--- config.mk ---
export PLATFORM = ihp-sg13g2
export DESIGN_NAME = fetch_sequencer
export DESIGN_NICKNAME = d
export VERILOG_FILES = /design/src/rtl/cpu_pkg.sv /design/src/rtl/fetch_sequencer.sv
export SDC_FILE = /design/constraint.sdc
export NUM_CORES = 1
export LEC_CHECK = 0
export ABC_AREA = 1
export BUFFER_PORTS_ARGS = -buffer_cell sg13g2_buf_2
export CORE_UTILIZATION = 35
export CTS_BUF_LIST = sg13g2_buf_8
export CTS_CLUSTER_DIAMETER = 30
export DETAILED_ROUTE_END_ITERATION = 7
export PLACE_DENSITY = 0.68
export SETUP_SLACK_MARGIN = 0.2
export SLEW_MARGIN = 25
export SYNTH_ARGS = -nofsm -noshare
export SYNTH_HDL_FRONTEND = slang
export SYNTH_SLANG_ARGS = --single-unit
--- constraint.sdc ---
create_clock -name CLK -period 1 [get_ports CLK]
set_clock_uncertainty 0.15 [all_clocks]
set_input_delay 0.05 -clock CLK [delete_from_list [all_inputs] [get_ports CLK]]
set_output_delay 0.05 -clock CLK [all_outputs]
set_load 0.02 [all_outputs]
--- src/rtl/cpu_pkg.sv ---
// Shared CPU constants: fetch sequencer states, pacing phases and opcode field layout.
package cpu_pkg;
  typedef enum logic [1:0] {IDLE, RUN, HALTED, FINISHED} seq_state_t;

  localparam logic [3:0] OP_BR    = 4'b1111;
  // PC advances in PH_PC; the instruction latches in PH_LATCH, which is also the frozen value.
  localparam logic [1:0] PH_PC    = 2'd0;
  localparam logic [1:0] PH_LATCH = 2'd1;
  localparam logic [1:0] PH_HOLD  = 2'd1;

  localparam int OPC_HI = 8;
  localparam int OPC_LO = 5;
  localparam int IDX_HI = 4;
endpackage

--- src/rtl/fetch_sequencer.sv ---
// Paces the PC with a 4-phase counter, latches fetched instructions, decodes
// relative branches and sequences start/halt across NPROG programs.
module fetch_sequencer
  import cpu_pkg::*;
#(
  parameter int IW    = 9,
  parameter int NPROG = 3
) (
  input  logic          CLK,
  input  logic          Init,
  input  logic          Start,
  input  logic          Halt,
  input  logic [11:0]   PC,
  input  logic [IW-1:0] Inst_in,
  output logic [11:0]   Inst_addr,
  output logic [1:0]    Counter,
  output logic [IW-1:0] Inst_reg,
  output logic          Branch_rel_en,
  output logic [7:0]    Target,
  output logic          Running,
  output logic          Done,
  output logic [1:0]    Prog_cnt
);
  seq_state_t state;
  logic       last_prog;

  assign Inst_addr = PC;
  assign Running   = (state == RUN);
  assign last_prog = (int'(Prog_cnt) + 1 >= NPROG);

  always_ff @(posedge CLK) begin
    if (Init) begin
      state    <= IDLE;
      Counter  <= PH_HOLD;
      Inst_reg <= '0;
      Prog_cnt <= 2'd0;
      Done     <= 1'b0;
    end else begin
      Done <= 1'b0;
      case (state)
        IDLE, HALTED: begin
          // Resume from the held phase so the first phase seen in RUN is 2.
          if (Start) begin
            state   <= RUN;
            Counter <= PH_HOLD + 2'd1;
          end else begin
            Counter <= PH_HOLD;
          end
        end
        RUN: begin
          // Halt beats a same-edge Start; the PC takes its last advance on this edge.
          if (Halt) begin
            Done    <= 1'b1;
            Counter <= PH_HOLD;
            if (int'(Prog_cnt) < NPROG) Prog_cnt <= Prog_cnt + 2'd1;
            state   <= last_prog ? FINISHED : HALTED;
          end else begin
            Counter <= Counter + 2'd1;
            if (Counter == PH_LATCH) Inst_reg <= Inst_in;
          end
        end
        default: Counter <= PH_HOLD;
      endcase
    end
  end

  always_comb begin
    Branch_rel_en = Running && (Inst_reg[OPC_HI:OPC_LO] == OP_BR);
    Target        = {3'b000, Inst_reg[IDX_HI:0]};
  end
endmodule

--- ihp-sg13g2_excerpts/config.mk ---
# Excerpt of ihp-sg13g2/config.mk
# A value set with ?= is a default, which the design's own settings replace.
export DONT_USE_CELLS += \
sg13g2_lgcp_1 \
sg13g2_sighold \
sg13g2_slgcp_1 \
sg13g2_dfrbp_2
export IO_PLACER_V ?= Metal2
export IO_PLACER_H ?= Metal3
export MIN_ROUTING_LAYER    ?= Metal2
export MAX_ROUTING_LAYER    ?= Metal5
--- ihp-sg13g2_excerpts/tech.lef ---
# Excerpt of ihp-sg13g2/lef/sg13g2_tech.lef
LAYER Metal2
  TYPE ROUTING ;
  DIRECTION VERTICAL ;
  PITCH 0.48 ;
  WIDTH 0.20 ;
END Metal2
LAYER Metal3
  TYPE ROUTING ;
  DIRECTION HORIZONTAL ;
  PITCH 0.42 ;
  WIDTH 0.20 ;
END Metal3
LAYER Metal4
  TYPE ROUTING ;
  DIRECTION VERTICAL ;
  PITCH 0.48 ;
  WIDTH 0.20 ;
END Metal4
LAYER Metal5
  TYPE ROUTING ;
  DIRECTION HORIZONTAL ;
  PITCH 0.42 ;
  WIDTH 0.20 ;
END Metal5
# Excerpt of ihp-sg13g2/lef/sg13g2_stdcell.lef
SITE CoreSite
  CLASS CORE ;
  SIZE 0.48 BY 3.78 ;
END CoreSite
--- ihp-sg13g2_excerpts/setRC.tcl ---
# Excerpt of ihp-sg13g2/setRC.tcl
# Resistance in kohm and capacitance in pF, per um of wire. Final timing uses extracted values instead.
set_layer_rc -layer Metal2 -resistance 2.53519E-03 -capacitance 1.69121E-04
set_layer_rc -layer Metal3 -resistance 1.54329E-03 -capacitance 1.82832E-04
set_layer_rc -layer Metal4 -resistance 6.31424E-04 -capacitance 1.66454E-04
set_layer_rc -layer Metal5 -resistance 6.84051E-04 -capacitance 8.57431E-05
set_wire_rc -signal -resistance 2.07259E-03 -capacitance 1.73072E-04
set_wire_rc -clock -resistance 2.48603E-03 -capacitance 1.44812E-04
--- ihp-sg13g2_excerpts/cells.lib ---
/* Excerpt of the cell library that the flow read, with its values unchanged. Cells: for some kinds
   of gate, the type with the most total area after synthesis (run 1). Some cells of the worst setup
   path after synthesis (run 1) are included. Some of that path's arcs have their delay table, in
   full. Other cells, attributes and tables are omitted. */
/* ihp-sg13g2/lib/sg13g2_stdcell_typ_1p20V_25C.lib */
library (sg13g2_stdcell_typ_1p20V_25C) {
  delay_model : table_lookup;
  capacitive_load_unit (1,pf);
  leakage_power_unit : "1pW";
  time_unit : "1ns";
  voltage_unit : "1V";
  nom_temperature : 25;
  nom_voltage : 1.2;
  operating_conditions (sg13g2_stdcell_typ_1p20V_25C) {
    process : 1;
    temperature : 25;
    voltage : 1.2;
  }
  lu_table_template (TIMING_DELAY_7x7ds1) {
    variable_1 : input_net_transition;
    variable_2 : total_output_net_capacitance;
  }
  cell (sg13g2_buf_1) {
    area : 7.2576;
    cell_leakage_power : 110.317;
    pin (X) {
      direction : "output";
      function : "A";
    }
    pin (A) {
      direction : "input";
      capacitance : 0.00226339;
    }
  }
  cell (sg13g2_dfrbpq_1) {
    area : 48.9888;
    cell_leakage_power : 510.516;
    pin (Q) {
      direction : "output";
      function : "IQ";
    }
    pin (CLK) {
      direction : "input";
      capacitance : 0.00276968;
    }
    pin (D) {
      direction : "input";
      capacitance : 0.00141962;
    }
    pin (RESET_B) {
      direction : "input";
      capacitance : 0.00508666;
    }
    ff (IQ,IQN) {
      clear : "RESET_B'";
      clocked_on : "CLK";
      next_state : "D";
    }
  }
  cell (sg13g2_inv_2) {
    area : 7.2576;
    pin (Y) {
      direction : "output";
      function : "!(A)";
      timing () {
        related_pin : "A";
        timing_sense : negative_unate;
        timing_type : combinational;
        cell_fall (TIMING_DELAY_7x7ds1) {
          index_1 ("0.0186, 0.0966, 0.174, 0.3294, 0.6408, 1.263, 2.5074");
          index_2 ("0.001, 0.0468, 0.078, 0.1296, 0.216, 0.36, 0.6");
          values ( \
            "0.0173028, 0.0716669, 0.106156, 0.163123, 0.258475, 0.417396, 0.68226", \
            "0.0342181, 0.117249, 0.15504, 0.213225, 0.308645, 0.46743, 0.732307", \
            "0.0429622, 0.15119, 0.195612, 0.259395, 0.357625, 0.516723, 0.781222", \
            "0.0539328, 0.201876, 0.259013, 0.336465, 0.4471, 0.613105, 0.878538", \
            "0.0687964, 0.27678, 0.354385, 0.456963, 0.594909, 0.787725, 1.07158", \
            "0.0883517, 0.380479, 0.491683, 0.632519, 0.819937, 1.06572, 1.40555", \
            "0.113438, 0.515765, 0.676644, 0.88139, 1.14059, 1.48104, 1.92428" \
          );
        }
      }
    }
    pin (A) {
      direction : "input";
      capacitance : 0.00567488;
    }
  }
  cell (sg13g2_nand2_1) {
    area : 7.2576;
    cell_leakage_power : 81.2456;
    pin (Y) {
      direction : "output";
      function : "!(A*B)";
    }
    pin (A) {
      direction : "input";
      capacitance : 0.00288593;
    }
    pin (B) {
      direction : "input";
      capacitance : 0.00297812;
    }
  }
  cell (sg13g2_nor2_1) {
    area : 7.2576;
    pin (Y) {
      direction : "output";
      function : "!(A+B)";
      timing () {
        related_pin : "B";
        timing_sense : negative_unate;
        timing_type : combinational;
        cell_rise (TIMING_DELAY_7x7ds1) {
          index_1 ("0.0186, 0.0966, 0.174, 0.3294, 0.6408, 1.263, 2.5074");
          index_2 ("0.001, 0.0234, 0.039, 0.0648, 0.108, 0.18, 0.3");
          values ( \
            "0.0354437, 0.167884, 0.257977, 0.406183, 0.654438, 1.06774, 1.75696", \
            "0.0583183, 0.203188, 0.293381, 0.442158, 0.690831, 1.10461, 1.79402", \
            "0.0706742, 0.236449, 0.327929, 0.476635, 0.725244, 1.14, 1.82824", \
            "0.0875366, 0.294866, 0.395804, 0.54924, 0.798443, 1.21217, 1.90141", \
            "0.110238, 0.382659, 0.507416, 0.682432, 0.944948, 1.36212, 2.05097", \
            "0.139966, 0.503209, 0.664244, 0.885028, 1.19355, 1.64636, 2.34522", \
            "0.178398, 0.659607, 0.878351, 1.16965, 1.5666, 2.11326, 2.89652" \
          );
        }
      }
    }
    pin (A) {
      direction : "input";
      capacitance : 0.00304068;
    }
    pin (B) {
      direction : "input";
      capacitance : 0.00291906;
    }
  }
}
### Yosys cells after proc, flatten, opt, wreduce, memory -nomap -nowiden

Cells that the tools add are included.
Widths: inputs -> output; s select.

| storage, ports and cells | value |
|---|---|
| flip-flop bits (word level) | 16 |
| word-level logic and storage cells | 34 |
| output and inout bits | 36 |
| input bits | 25 |

| cells by class | value |
|---|---|
| $add $sub $neg | 3 |
| bitwise operators | 2 |
| reductions and logical operators | 8 |
| equality and inequality tests | 6 |
| multiplexer cells | 8 |
| $lt $le $gt $ge | 2 |

Operators by type and width:

| cell | number |
|---|---|
| $reduce_and 3->1 | 3 |
| $mux 2 | 4 |
| $pmux 2 s2 | 2 |
| $add 2x1->2 const B | 2 |
| $eq 2x1->1 const B | 2 |
| $eq 4x4->1 const B | 1 |
| $ne 2x2->1 const B | 2 |
| $reduce_or 2->1 | 2 |
| $add 2x1->3 const B | 1 |
| $ge 3x2->1 const B | 1 |
| $eq 2x2->1 const B | 1 |
| $logic_not 2->1 | 1 |
| $lt 2x2->1 const B | 1 |
| $mux 1 | 2 |
| $not 1->1 | 2 |
| $reduce_bool 2->1 | 1 |
| $logic_and 1x1->1 | 1 |

### Depth between registers and ports, before layout

Gate-level depths: netlist (run 1).

| depth | value |
|---|---|
| word-level depth | 5 |
| depth in mapped cells | 6 |

### Least setup slack after synthesis (run 1)

No wires, ideal clock.

| timing | value |
|---|---|
| path type | flip-flop to output port |
| start | register state[0] |
| end | output Branch_rel_en |
| arrival | 780 ps |
| cell stages (with the launch flop) | 5 |
| path slack | 20 ps |
| data required time | 800 ps |
| cells stage by stage | dfrbpq_1 > inv_2 > nor2_1 > nand3_1 > nor3_1 |

| on the way | value |
|---|---|
| longest elaborated chain between the ends | 2 |

RTL lines:

| item | line | source |
|---|---|---|
| start, declared | fetch_sequencer.sv:24 | `seq_state_t state;` |
| start signal, assigned | fetch_sequencer.sv:56 | `state <= last_prog ? FINISHED : HALTED;` |
| $eq 2x1->1 | fetch_sequencer.sv:28 | `assign Running = (state == RUN);` |
| named net Running | fetch_sequencer.sv:20 | `output logic Running,` |
| $logic_and 1x1->1 | fetch_sequencer.sv:68 | `Branch_rel_en = Running && (Inst_reg[OPC_HI:OPC_LO] == OP_BR);` |
| end, declared | fetch_sequencer.sv:18 | `output logic Branch_rel_en,` |

The timed path passes the listed nets, and every way through them passes these cells.

### Worst setup path in the final report (run 1)

| timing | value |
|---|---|
| start | register state[0] |
| end | register Inst_reg[1] |

| on the way | value |
|---|---|
| longest elaborated chain between the ends | 2 |

RTL lines:

| item | line | source |
|---|---|---|
| $eq 2x1->1 | fetch_sequencer.sv:40 | `case (state)` |
| $reduce_and 3->1 (no line) | - |  |
| end signal, assigned | fetch_sequencer.sv:59 | `if (Counter == PH_LATCH) Inst_reg <= Inst_in;` |
| end, declared | fetch_sequencer.sv:17 | `output logic [IW-1:0] Inst_reg,` |

No other way between the ends.
A chain may end at the register's enable or synchronous reset.

### Cells and area after synthesis (run 1), for the excerpt's cell types

Cells by type:

| cell | number | area of all instances (µm²) |
|---|---|---|
| dfrbpq_1 | 16 | 783.8 |
| buf_1 | 20 | 145.2 |
| nand2_1 | 14 | 101.6 |
| nor2_1 | 7 | 50.8 |
| inv_2 | 1 | 7.3 |
| other types (14) | 62 | 508.0 |
| total | 120 | 1596.7 |

### Cell delays on the worst setup path before layout (run 1)

No wires, ideal clock.

| start of the path | value |
|---|---|
| path type | flip-flop to output port |
| launch clock arrival | 0.0000 ns |

Arc by arc:

| cell | arc | transitions | slew at the input (ns) | fanout | load capacitance (pF) | cell delay (ns) | output arrival (ns) |
|---|---|---|---|---|---|---|---|
| dfrbpq_1 | CLK -> Q | rise -> rise | 0.0000 | 3 | 0.0119 | 0.1790 | 0.1790 |
| inv_2 | A -> Y | rise -> fall | 0.0589 | 5 | 0.0171 | 0.0503 | 0.2293 |
| nor2_1 | B -> Y | fall -> rise | 0.0385 | 3 | 0.0262 | 0.1932 | 0.4225 |
| nand3_1 | A -> Y | rise -> fall | 0.2305 | 1 | 0.0028 | 0.1084 | 0.5309 |
| nor3_1 | C -> Y | fall -> rise | 0.0833 | 1 | 0.0200 | 0.2493 | 0.7802 |

| end of the path | value |
|---|---|
| arrival | 0.7802 ns |
| data required time | 0.8000 ns |
| path slack | 0.0198 ns |

==> results of run 1 <==
-- cell families (layout without fill, tap and decap cells) --
family,after synthesis,count (layout),synth area share
AOI/OAI and AO/OA,7,7,0.0398
buffers and inverters,41,88,0.168
DFF,16,16,0.491
other,2,19,0.00909
and+or+nand+nor,54,54,0.292
-- what timing repair did --
| action | 4_1_cts | 5_1_grt |
|---|---|---|
| setup buffers | 5 | 3 |
| hold endpoints to repair | 17 | 2 |
| gates resized for setup | 3 | 12 |
| pin swaps | 4 | 4 |
| endpoints found under the setup margin | 14 | 18 |
-- worst min path at each step --
stage | end | slack (ns) | cells past startpoint
6_report | Counter[1] | -0.02 | 3
5_1_grt | Counter[1] | -0.02 | 3
4_1_cts | Counter[1] | -0.04 | 3
3_5_place_dp | Inst_addr[6] | -0.05 | 0
3_3_place_gp | Inst_addr[6] | -0.05 | 0
2_1_floorplan | state[1] | -0.05 | 1
-- cell type report --
| class | instances | area [um^2] |
|---|---|---|
| fill | 255 | 1900 |
| sequential | 16 | 789 |
| timing repair buffer | 61 | 666 |
| multi-input combinational | 61 | 577 |
| tie | 19 | 138 |
| clock buffer | 5 | 118 |
| inverter | 19 | 111 |
| clock inverter | 3 | 16.3 |
-- worst reg2reg max path, stage delays in order, from the launching register on --
cell      delay (ns)
dfrbpq_2        0.20
inv_4           0.04
nor3_2          0.15
nand2_2         0.08
buf_2           0.11
nand2b_1        0.04
nor2b_1         0.09
-- metrics by stage --
step           cells  setup TNS (ns)
2_1_floorplan    137               0
3_3_place_gp     155               0
3_5_place_dp     155               0
4_1_cts          181               0
5_1_grt          184          -0.452
6_report         184               0
-- where the power goes --
| group | switching, W | internal [W] |
|---|---|---|
| clock | 0.000183 | 0.000376 |
| combinational | 0.000138 | 0.000128 |
| sequential | 0.0000176 | 0.000914 |
-- placed cells by master (no fill, tap or decap), drive strengths merged --
| cell | count |
|---|---|
| inv | 22 |
| o21ai | 3 |
| nand2 | 15 |
| nand3 | 10 |
| tielo | 3 |
| a21oi | 4 |
| nand2b | 7 |
| dfrbpq | 16 |
| tiehi | 16 |
| nor2b | 9 |
| dlygate4sd2 | 1 |
| nand3b | 1 |
| nor4 | 1 |
| buf | 53 |
| nor3 | 4 |
| dlygate4sd3 | 12 |
| nor2 | 7 |
-- layer usage --
layer	global-route usage	vias up	routed length [um]
Metal4	0	0	33
Metal1	-	468	-
Metal2	0.120	350	1890
Metal5	0	-	0
Metal3	0.0915	12	1860
==> impl_metrics.csv, run 1 <==
group,metric,value,unit
worst_setup_path,startpoint,"state[0]",
floorplan,die_x,103,um
placed_design,dp_hpwl,2.71,mm
cells_and_area,fin_nets,208,
power_and_ir_drop,ir_drop,5.66,mV
sta,hold_slack,-0.0228,ns
drt,via_count,830,
worst_setup_path,worstSetupEndpointType,"flip-flop",
cts,ctsHoldBuffers,13,
cts,htree_levels,2,
logic_synthesis,synthTopCellsByArea,"dfrbpq_1 49%, buf_1 9.1%, nand2_1 6.4%",
global_route,grt_max_degree,8,
placed_design,postPlaceCellArea,0.00193,mm^2
global_route,grt_use_total,0.0521,
sta,slew-limit-headroom,0.928,
sta,finalMaxSlewViolations,0,
power_and_ir_drop,powerDensity,728,mW/mm^2
worst_setup_path,rr_worst_depth,6,
logic_synthesis,synth_ff_type,"dfrbpq_1",
sta,fin_crit_sh,0.989,
logic_synthesis,synthCells,120,
worst_setup_path,cp.buffers_inverters,2,
cts,clk_pin_slew,0.02,ns
floorplan,initial_utilization,0.370,
drt,antenna_left,0,
drt,drt_wl_total,3.78,mm
logic_synthesis,yosys_warnings,1,
drt,drc,0,
worst_setup_path,critical-path-top-delay-family,"simple AND/OR/NAND/NOR gates",
sta,drv_fanout,0,
cts,clk_latency,0.14,ns
cells_and_area,drive_above_1_share,0.326,
logic_synthesis,synth_top_cell_area_share,0.491,
floorplan,nWellTaps,0,
logic_synthesis,yosysTopAreaCell,"dfrbpq_1",
worst_setup_path,r2r_slack,0.01,ns
worst_setup_path,cp_cell_sequence,"inv_4 > nor3_2 > nand2_2 > buf_2 > nand2b_1 > nor2b_1",
worst_setup_path,r2r-end,"Inst_reg[1]",
worst_setup_path,worstSetupEndpoint,"Inst_reg[1]",
run,maxCapViolCount,0,
drt,wl_per_cell,20.5,um
cts,cts_num_sinks,16,
floorplan,io_pins,61,
cts,root_buffer,"buf_8",
logic_synthesis,netlist_area,0.00160,mm^2
cts,clockBufferDepth,2,
drt,routed_via_density,4.51,
drt,drtIter0Drc,69,
placed_design,io_buffers,33,
global_route,grt_overflow_total,0,
run_status,status,"finished, violations left",
global_route,grt_pass1_vias,872,
sta,setup_slack,0.0107,ns
sta,final_hold_viol_count,2,
cells_and_area,fin_util,0.559,
logic_synthesis,synth_commonest_cells,"20 x buf_1, 18 x inv_1, 16 x dfrbpq_1, 14 x nand2_1, 10 x nand3_1",
floorplan,core,0.00432,mm^2
cts,cts_buffers,5,
logic_synthesis,ys_seq_area_frac,0.491,
placed_design,pre_cts_slack,0.0226,ns
placed_design,globalplace.congestion,0.497,
worst_setup_path,crit_path_start_kind,"flip-flop",
worst_setup_path,max_stage_delay,0.20,ns
drt,drt_pass1_iterations,4,
worst_setup_path,critPathKind,"reg2reg",
floorplan,num_rows,17,
cells_and_area,largest_reg_flops,9,
power_and_ir_drop,leakage,134,nW
floorplan,die_y,103,um
worst_hold_path,min-delay-start,"Start",
cells_and_area,n_antenna_cell,0,
logic_synthesis,ys_ff_latch,16,
sta,setup_viol,0,
cts,cts_tree,"built",
global_route,grt_antenna_before_repair,0,
floorplan,die_area,0.0105,mm^2
sta,tightest_slew,0.180,ns
cells_and_area,final_cell_area,0.00241,mm^2
worst_setup_path,slowest_stage,"dfrbpq_2",
worst_setup_path,cp_data_arrival_time,0.85,ns
logic_synthesis,synth_cell_types,19,
power_and_ir_drop,p_total,0.00176,W
worst_setup_path,cp_num_cells,6,
sta,post-route-min-period,0.989,ns
worst_setup_path,rr_startpoint,"state[0]",
global_route,grt_pass1_wl,5.78,mm
sta,max_freq,1.01,GHz
sta,rsz0062_at_grt,"yes",
worst_hold_path,hold_path.class,"in2reg",
logic_synthesis,avgSynthCellArea,13.3,um^2
logic_synthesis,yosysMostFrequentCell,"buf_1",
cells_and_area,syn2layout_area_growth,51.3,%
run_status,violations,"negative hold slack",
worst_setup_path,required,0.86,ns
worst_setup_path,path_max_fanout,5,
Power figures use the tool's default switching activity.
==> run 2: changes to the inputs <==
Settings changed: ABC_CLOCK_PERIOD_IN_PS from default to 1000, HOLD_SLACK_MARGIN from default to 0.03, REMOVE_ABC_BUFFERS from default to 1.
==> run 2 against run 1 <==
  * The flow still finishes with violations (negative hold slack)
  * Non-clock buffer count up 7
  * Setup slack gained 0.0016 ns
  * Sequential power about the same
  * Die area did not move
  * Clock power fell by 2%
==> impl_metrics.csv, run 2 (synthesis gave the netlist of run 1 again) <==
group,metric,value,unit
sta,setup_slack,0.0123,ns
power_and_ir_drop,leakage,133,nW
worst_setup_path,critPathKind,"reg2reg",
drt,metal4RoutedLength,150,um
sta,rsz0062_at_grt,"yes",
global_route,grt_pass1_wl,6.50,mm
cts,clk_latency,0.14,ns
global_route,grt_max_degree,9,
floorplan,initial_utilization,0.370,
sta,finalMaxSlewViolations,0,
drt,metal2Wirelength,2.81,mm
worst_setup_path,required,0.87,ns
placed_design,pre_cts_slack,0.0257,ns
cells_and_area,final_cell_mix,"35 x buf_2, 19 x dlygate4sd3_1, 17 x inv_1, 16 x tiehi, 14 x dfrbpq_1",
drt,drtIter0Drc,48,
power_and_ir_drop,ir_drop,13.4,mV
placed_design,dp_hpwl,2.77,mm
drt,antenna_left,0,
worst_setup_path,path_max_fanout,4,
sta,max_freq,1.01,GHz
cells_and_area,fin_cells,188,
sta,tightest_slew,0.152,ns
drt,drt_wl_total,4.50,mm
worst_setup_path,cp_data_arrival_time,0.85,ns
cells_and_area,syn2layout_area_growth,58.5,%
worst_hold_path,hold_path.class,"in2reg",
floorplan,die_y,103,um
drt,drc,0,
drt,routed_via_density,4.77,
cts,cts_num_sinks,16,
cts,clk_pin_slew,0.02,ns
sta,final_hold_viol_count,3,
drt,wl_per_cell,24.0,um
placed_design,dp.cells,157,
sta,hold_slack,-0.0272,ns
floorplan,nWellTaps,0,
drt,via_count,896,
cells_and_area,n_antenna_cell,0,
floorplan,die_area,0.0105,mm^2
cts,htree_levels,2,
drt,drt_pass1_iterations,4,
worst_setup_path,worstSetupEndpointType,"flip-flop",
floorplan,core,0.00432,mm^2
worst_setup_path,crit_path_start_kind,"flip-flop",
floorplan,die_x,103,um
cells_and_area,layout_commonest_cell,"buf_2",
cells_and_area,fin_nets,215,
global_route,grt_overflow_total,0,
cts,cts_tree,"built",
global_route,grt_antenna_before_repair,0,
run_status,violations,"negative hold slack",
drt,dr_wl_metal3,1.54,mm
power_and_ir_drop,powerDensity,701,mW/mm^2
run_status,status,"finished, violations left",
global_route,grt_use_total,0.0605,
cts,root_buffer,"buf_8",
sta,setup_viol,0,
cells_and_area,fin_util,0.586,
cells_and_area,largest_reg_flops,9,
sta,post-route-min-period,0.988,ns
run,maxCapViolCount,0,
floorplan,num_rows,17,
cells_and_area,drive_above_1_share,0.335,
power_and_ir_drop,p_total,0.00177,W
placed_design,globalplace.congestion,0.481,
sta,fin_crit_sh,0.988,
sta,slew-limit-headroom,0.939,
cts,clockBufferDepth,2,
global_route,grt_pass1_vias,927,
floorplan,io_pins,61,
placed_design,io_buffers,33,
cts,cts_buffers,5,
sta,drv_fanout,0,
run 2: changes by cell type in the layout (fill, tap and decap cells not counted), moves of 3 or more:
cell,change
dlygate4sd3_1,+7
buf_1,+3
nor2b_2,+3
inv_1,-3
nor2b_1,-3
run 2: metrics by stage:
step	instance area, um^2	TNS (ns)
final	2530	0
after global routing	2530	-0.111
after CTS	2440	0
after detailed placement	1920	0
after global placement	1920	0
after floorplan	1560	-1.19
run 2: power breakdown:
group          total, W  internal, W  switching [W]
combinational  0.000296     0.000146       0.000150
clock          0.000548     0.000367       0.000181
sequential     0.000930     0.000913      0.0000173
total           0.00177      0.00143       0.000349
run 2: worst max-delay path, stage by stage (launching register included):
cell	delay, ns
dfrbpq_2	0.19
inv_4	0.04
nor3_2	0.13
nand2_2	0.11
buf_8	0.10
nand2b_1	0.05
nor2b_2	0.10
run 2: area by class of cell:
class,instances,area (um^2)
clock buffers,5,118
fillers,224,1790
inverters,19,111
multi-input cells,61,599
flip-flops and latches,16,787
tie cells,19,138
repair buffers,68,778
run 2: timing repair:
| action | 4_1_cts | 5_1_grt |
|---|---|---|
| setup endpoints to repair | 17 | 18 |
| endpoints found under the hold margin | 26 | 6 |
| pin swaps | 7 | 9 |
| hold buffers | 18 | 1 |
| gates resized for setup | 12 | 13 |
| setup buffers | 6 | 1 |
run 2: per-layer routing:
| layer | GRT usage | part of all wire | vias up |
|---|---|---|---|
| Metal3 | 0.0774 | 0.34 | 10 |
| Metal2 | 0.173 | 0.62 | 406 |
| Metal5 | 0 | 0 | - |
| Metal4 | 0.00603 | 0.033 | 0 |
| Metal1 | - | - | 480 |
run 2: path summary, 6_finish.rpt:
kind | start | to | slack [ns] | depth (start not counted)
setup / recovery | state[0] | Inst_reg[5] | 0.01 | 6
hold / removal | Start | Counter[1] | -0.03 | 3
setup reg to reg | state[0] | Inst_reg[5] | 0.01 | 6
hold reg to reg | Prog_cnt[0] | Prog_cnt[1] | 0.18 | 2
==> run 3: changes to the inputs <==
Settings changed: CORE_AREA from default to 18 18 81 84, CORE_UTILIZATION 35 to default, DIE_AREA from default to 0 0 99 102, PLACE_DENSITY 0.68 to 0.77.
==> run 3 against run 2 <==
  * Combinational power increased by 3%
  * Final area increased by 2.9%
  * Die area decreased by 4.0%
  * Global-route usage increased by 0.19 points
  * The run still ends with negative hold slack unresolved
  * Critical path depth increased by 1
  * Critical endpoint is now Prog_cnt[0]
  * Clock-buffer cell count unchanged
  * Fmax decreased by 0.48%
==> impl_metrics.csv, run 3 (synthesis gave the netlist of run 1 again) <==
group,metric,value,unit
cts,ctsHoldBuffers,19,
power_and_ir_drop,powerDensity,682,mW/mm^2
placed_design,dp_hpwl,2.70,mm
worst_hold_path,hold_path.class,"in2reg",
worst_setup_path,rr_worst_depth,7,
run_status,violations,"negative hold slack",
cells_and_area,nFillCells,204,
floorplan,core,0.00401,mm^2
worst_setup_path,critical-path-top-delay-family,"simple AND/OR/NAND/NOR gates",
sta,finalSetupTns,0,ns
power_and_ir_drop,seqPwrFrac,0.524,
run_status,status,"finished, violations left",
placed_design,globalplace.congestion,0.486,
worst_setup_path,cp.buffers_inverters,3,
cells_and_area,fin_nets,220,
sta,max_freq,1.01,GHz
drt,antenna_left,0,
power_and_ir_drop,p_total,0.00178,W
power_and_ir_drop,combPwrFrac,0.172,
worst_setup_path,cp_num_cells,7,
floorplan,nWellTaps,0,
cts,clk_latency,0.14,ns
global_route,grt_use_total,0.0624,
drt,drt_pass1_iterations,4,
worst_setup_path,r2r-end,"Prog_cnt[0]",
placed_design,io_buffers,33,
worst_setup_path,cp_data_arrival_time,0.86,ns
worst_setup_path,critPathKind,"reg2reg",
cts,clk_pin_slew,0.02,ns
cts,htree_levels,2,
worst_setup_path,worstSetupEndpointType,"flip-flop",
power_and_ir_drop,power.switching,0.000339,W
power_and_ir_drop,power.internal,0.00144,W
worst_setup_path,startpoint,"state[1]",
cts,cts_num_sinks,16,
drt,via_count,872,
drt,drtIter0Drc,62,
power_and_ir_drop,ir_drop,7.04,mV
global_route,grt_pass1_vias,941,
drt,routed_via_density,4.52,
worst_setup_path,slowest_stage,"dfrbpq_2",
drt,drc,0,
sta,hold_slack,-0.0247,ns
worst_setup_path,crit_path_start_kind,"flip-flop",
floorplan,die_x,99,um
worst_setup_path,rr_startpoint,"state[1]",
sta,post-route-min-period,0.992,ns
worst_setup_path,r2r_slack,0.008,ns
worst_setup_path,cp_cell_sequence,"buf_8 > buf_8 > buf_8 > nor3_2 > nand2_2 > nor2_2 > nor2_1",
cts,cts_tree,"built",
floorplan,die_y,102,um
drt,wl_per_cell,22.6,um
sta,rsz0062_at_grt,"yes",
worst_setup_path,worstSetupEndpoint,"Prog_cnt[0]",
cts,cts_buffers,5,
cells_and_area,drive_above_1_share,0.363,
run,maxCapViolCount,0,
worst_setup_path,required,0.87,ns
cells_and_area,final_cell_mix,"40 x buf_2, 19 x dlygate4sd3_1, 17 x inv_1, 16 x tiehi, 13 x dfrbpq_1",
sta,drv_fanout,0,
sta,finalMaxSlewViolations,0,
worst_setup_path,path_max_fanout,3,
global_route,grt_max_degree,9,
drt,drt_wl_total,4.37,mm
floorplan,io_pins,61,
cells_and_area,largest_reg_flops,9,
floorplan,die_area,0.0101,mm^2
worst_setup_path,crit_path_frequent_cell,"buf_8",
global_route,grt_overflow_total,0,
power_and_ir_drop,clockPowerShare,0.304,
sta,tightest_slew,0.149,ns
sta,slew-limit-headroom,0.941,
power_and_ir_drop,switching_share,0.191,
cts,root_buffer,"buf_8",
cells_and_area,n_antenna_cell,0,
sta,setup_viol,0,
cells_and_area,layout_commonest_cell,"buf_2",
sta,fin_crit_sh,0.992,
cts,clockBufferDepth,2,
sta,setup_slack,0.00756,ns
worst_setup_path,max_stage_delay,0.19,ns
cells_and_area,syn2layout_area_growth,63.2,%
global_route,grt_pass1_wl,6.53,mm
floorplan,initial_utilization,0.398,
global_route,grt_antenna_before_repair,0,
placed_design,pre_cts_slack,0.00353,ns
floorplan,num_rows,17,
power_and_ir_drop,leakage,111,nW
sta,final_hold_viol_count,2,
## run 3: worst min path at each step
stage | start | end | slack (ns) | cells past startpoint
final | Init | Inst_reg[1] | -0.02 | 4
after global routing | Init | Inst_reg[1] | 0.01 | 4
after CTS | Init | Inst_reg[1] | -0.02 | 4
after detailed placement | PC[0] | Inst_addr[0] | -0.05 | 0
after global placement | PC[0] | Inst_addr[0] | -0.05 | 0
after floorplan | PC[0] | Inst_addr[0] | -0.05 | 0
## run 3: final cells by class
| cell class | instances | area (um^2) | area share |
|---|---|---|---|
| clock buffer | 5 | 118 | 0.0453 |
| inverter | 19 | 111 | 0.0425 |
| multi-input combinational | 61 | 593 | 0.228 |
| sequential | 16 | 789 | 0.303 |
| tie | 19 | 138 | 0.0529 |
| timing repair buffer | 73 | 856 | 0.329 |
## run 3: repair_timing
item	in CTS	in global routing
endpoints found under the hold margin	23	2
gates resized for setup	16	16
setup buffers	8	3
endpoints found under the setup margin	18	18
pin swaps	11	9
## run 3: metrics by stage
step	hold slack [ns]	instances	utilization	instance area (um^2)
finish	-0.0247	193	0.650	2610
global route	0.0134	193	0.650	2610
CTS	-0.0248	190	0.624	2500
detailed placement	-0.0496	158	0.482	1930
global placement	-0.0496	158	0.482	1930
floorplan	-0.0500	115	-	1560
## run 3: worst min-delay path: cells and delay by family
kind                   cells  cell delay (ns)
buffers and inverters      2             0.11
and+or+nand+nor            2             0.08
## run 3: power by group through the flow
stage | combinational, W | sequential, W | clock, W
2_1_floorplan | 0.0000846 | 0.000955 | 0
3_3_place_gp | 0.000187 | 0.000931 | 0
3_5_place_dp | 0.000190 | 0.000933 | 0
4_1_cts | 0.000279 | 0.000929 | 0.000556
5_1_grt | 0.000331 | 0.000934 | 0.000582
6_report | 0.000306 | 0.000931 | 0.000540
## run 3: per-layer routing
metal	up-vias	wire length (um)	track usage
Metal2	364	2380	0.152
Metal5	-	17	0.00114
Metal4	2	267	0.0150
Metal3	16	1700	0.0892
Metal1	490	-	-
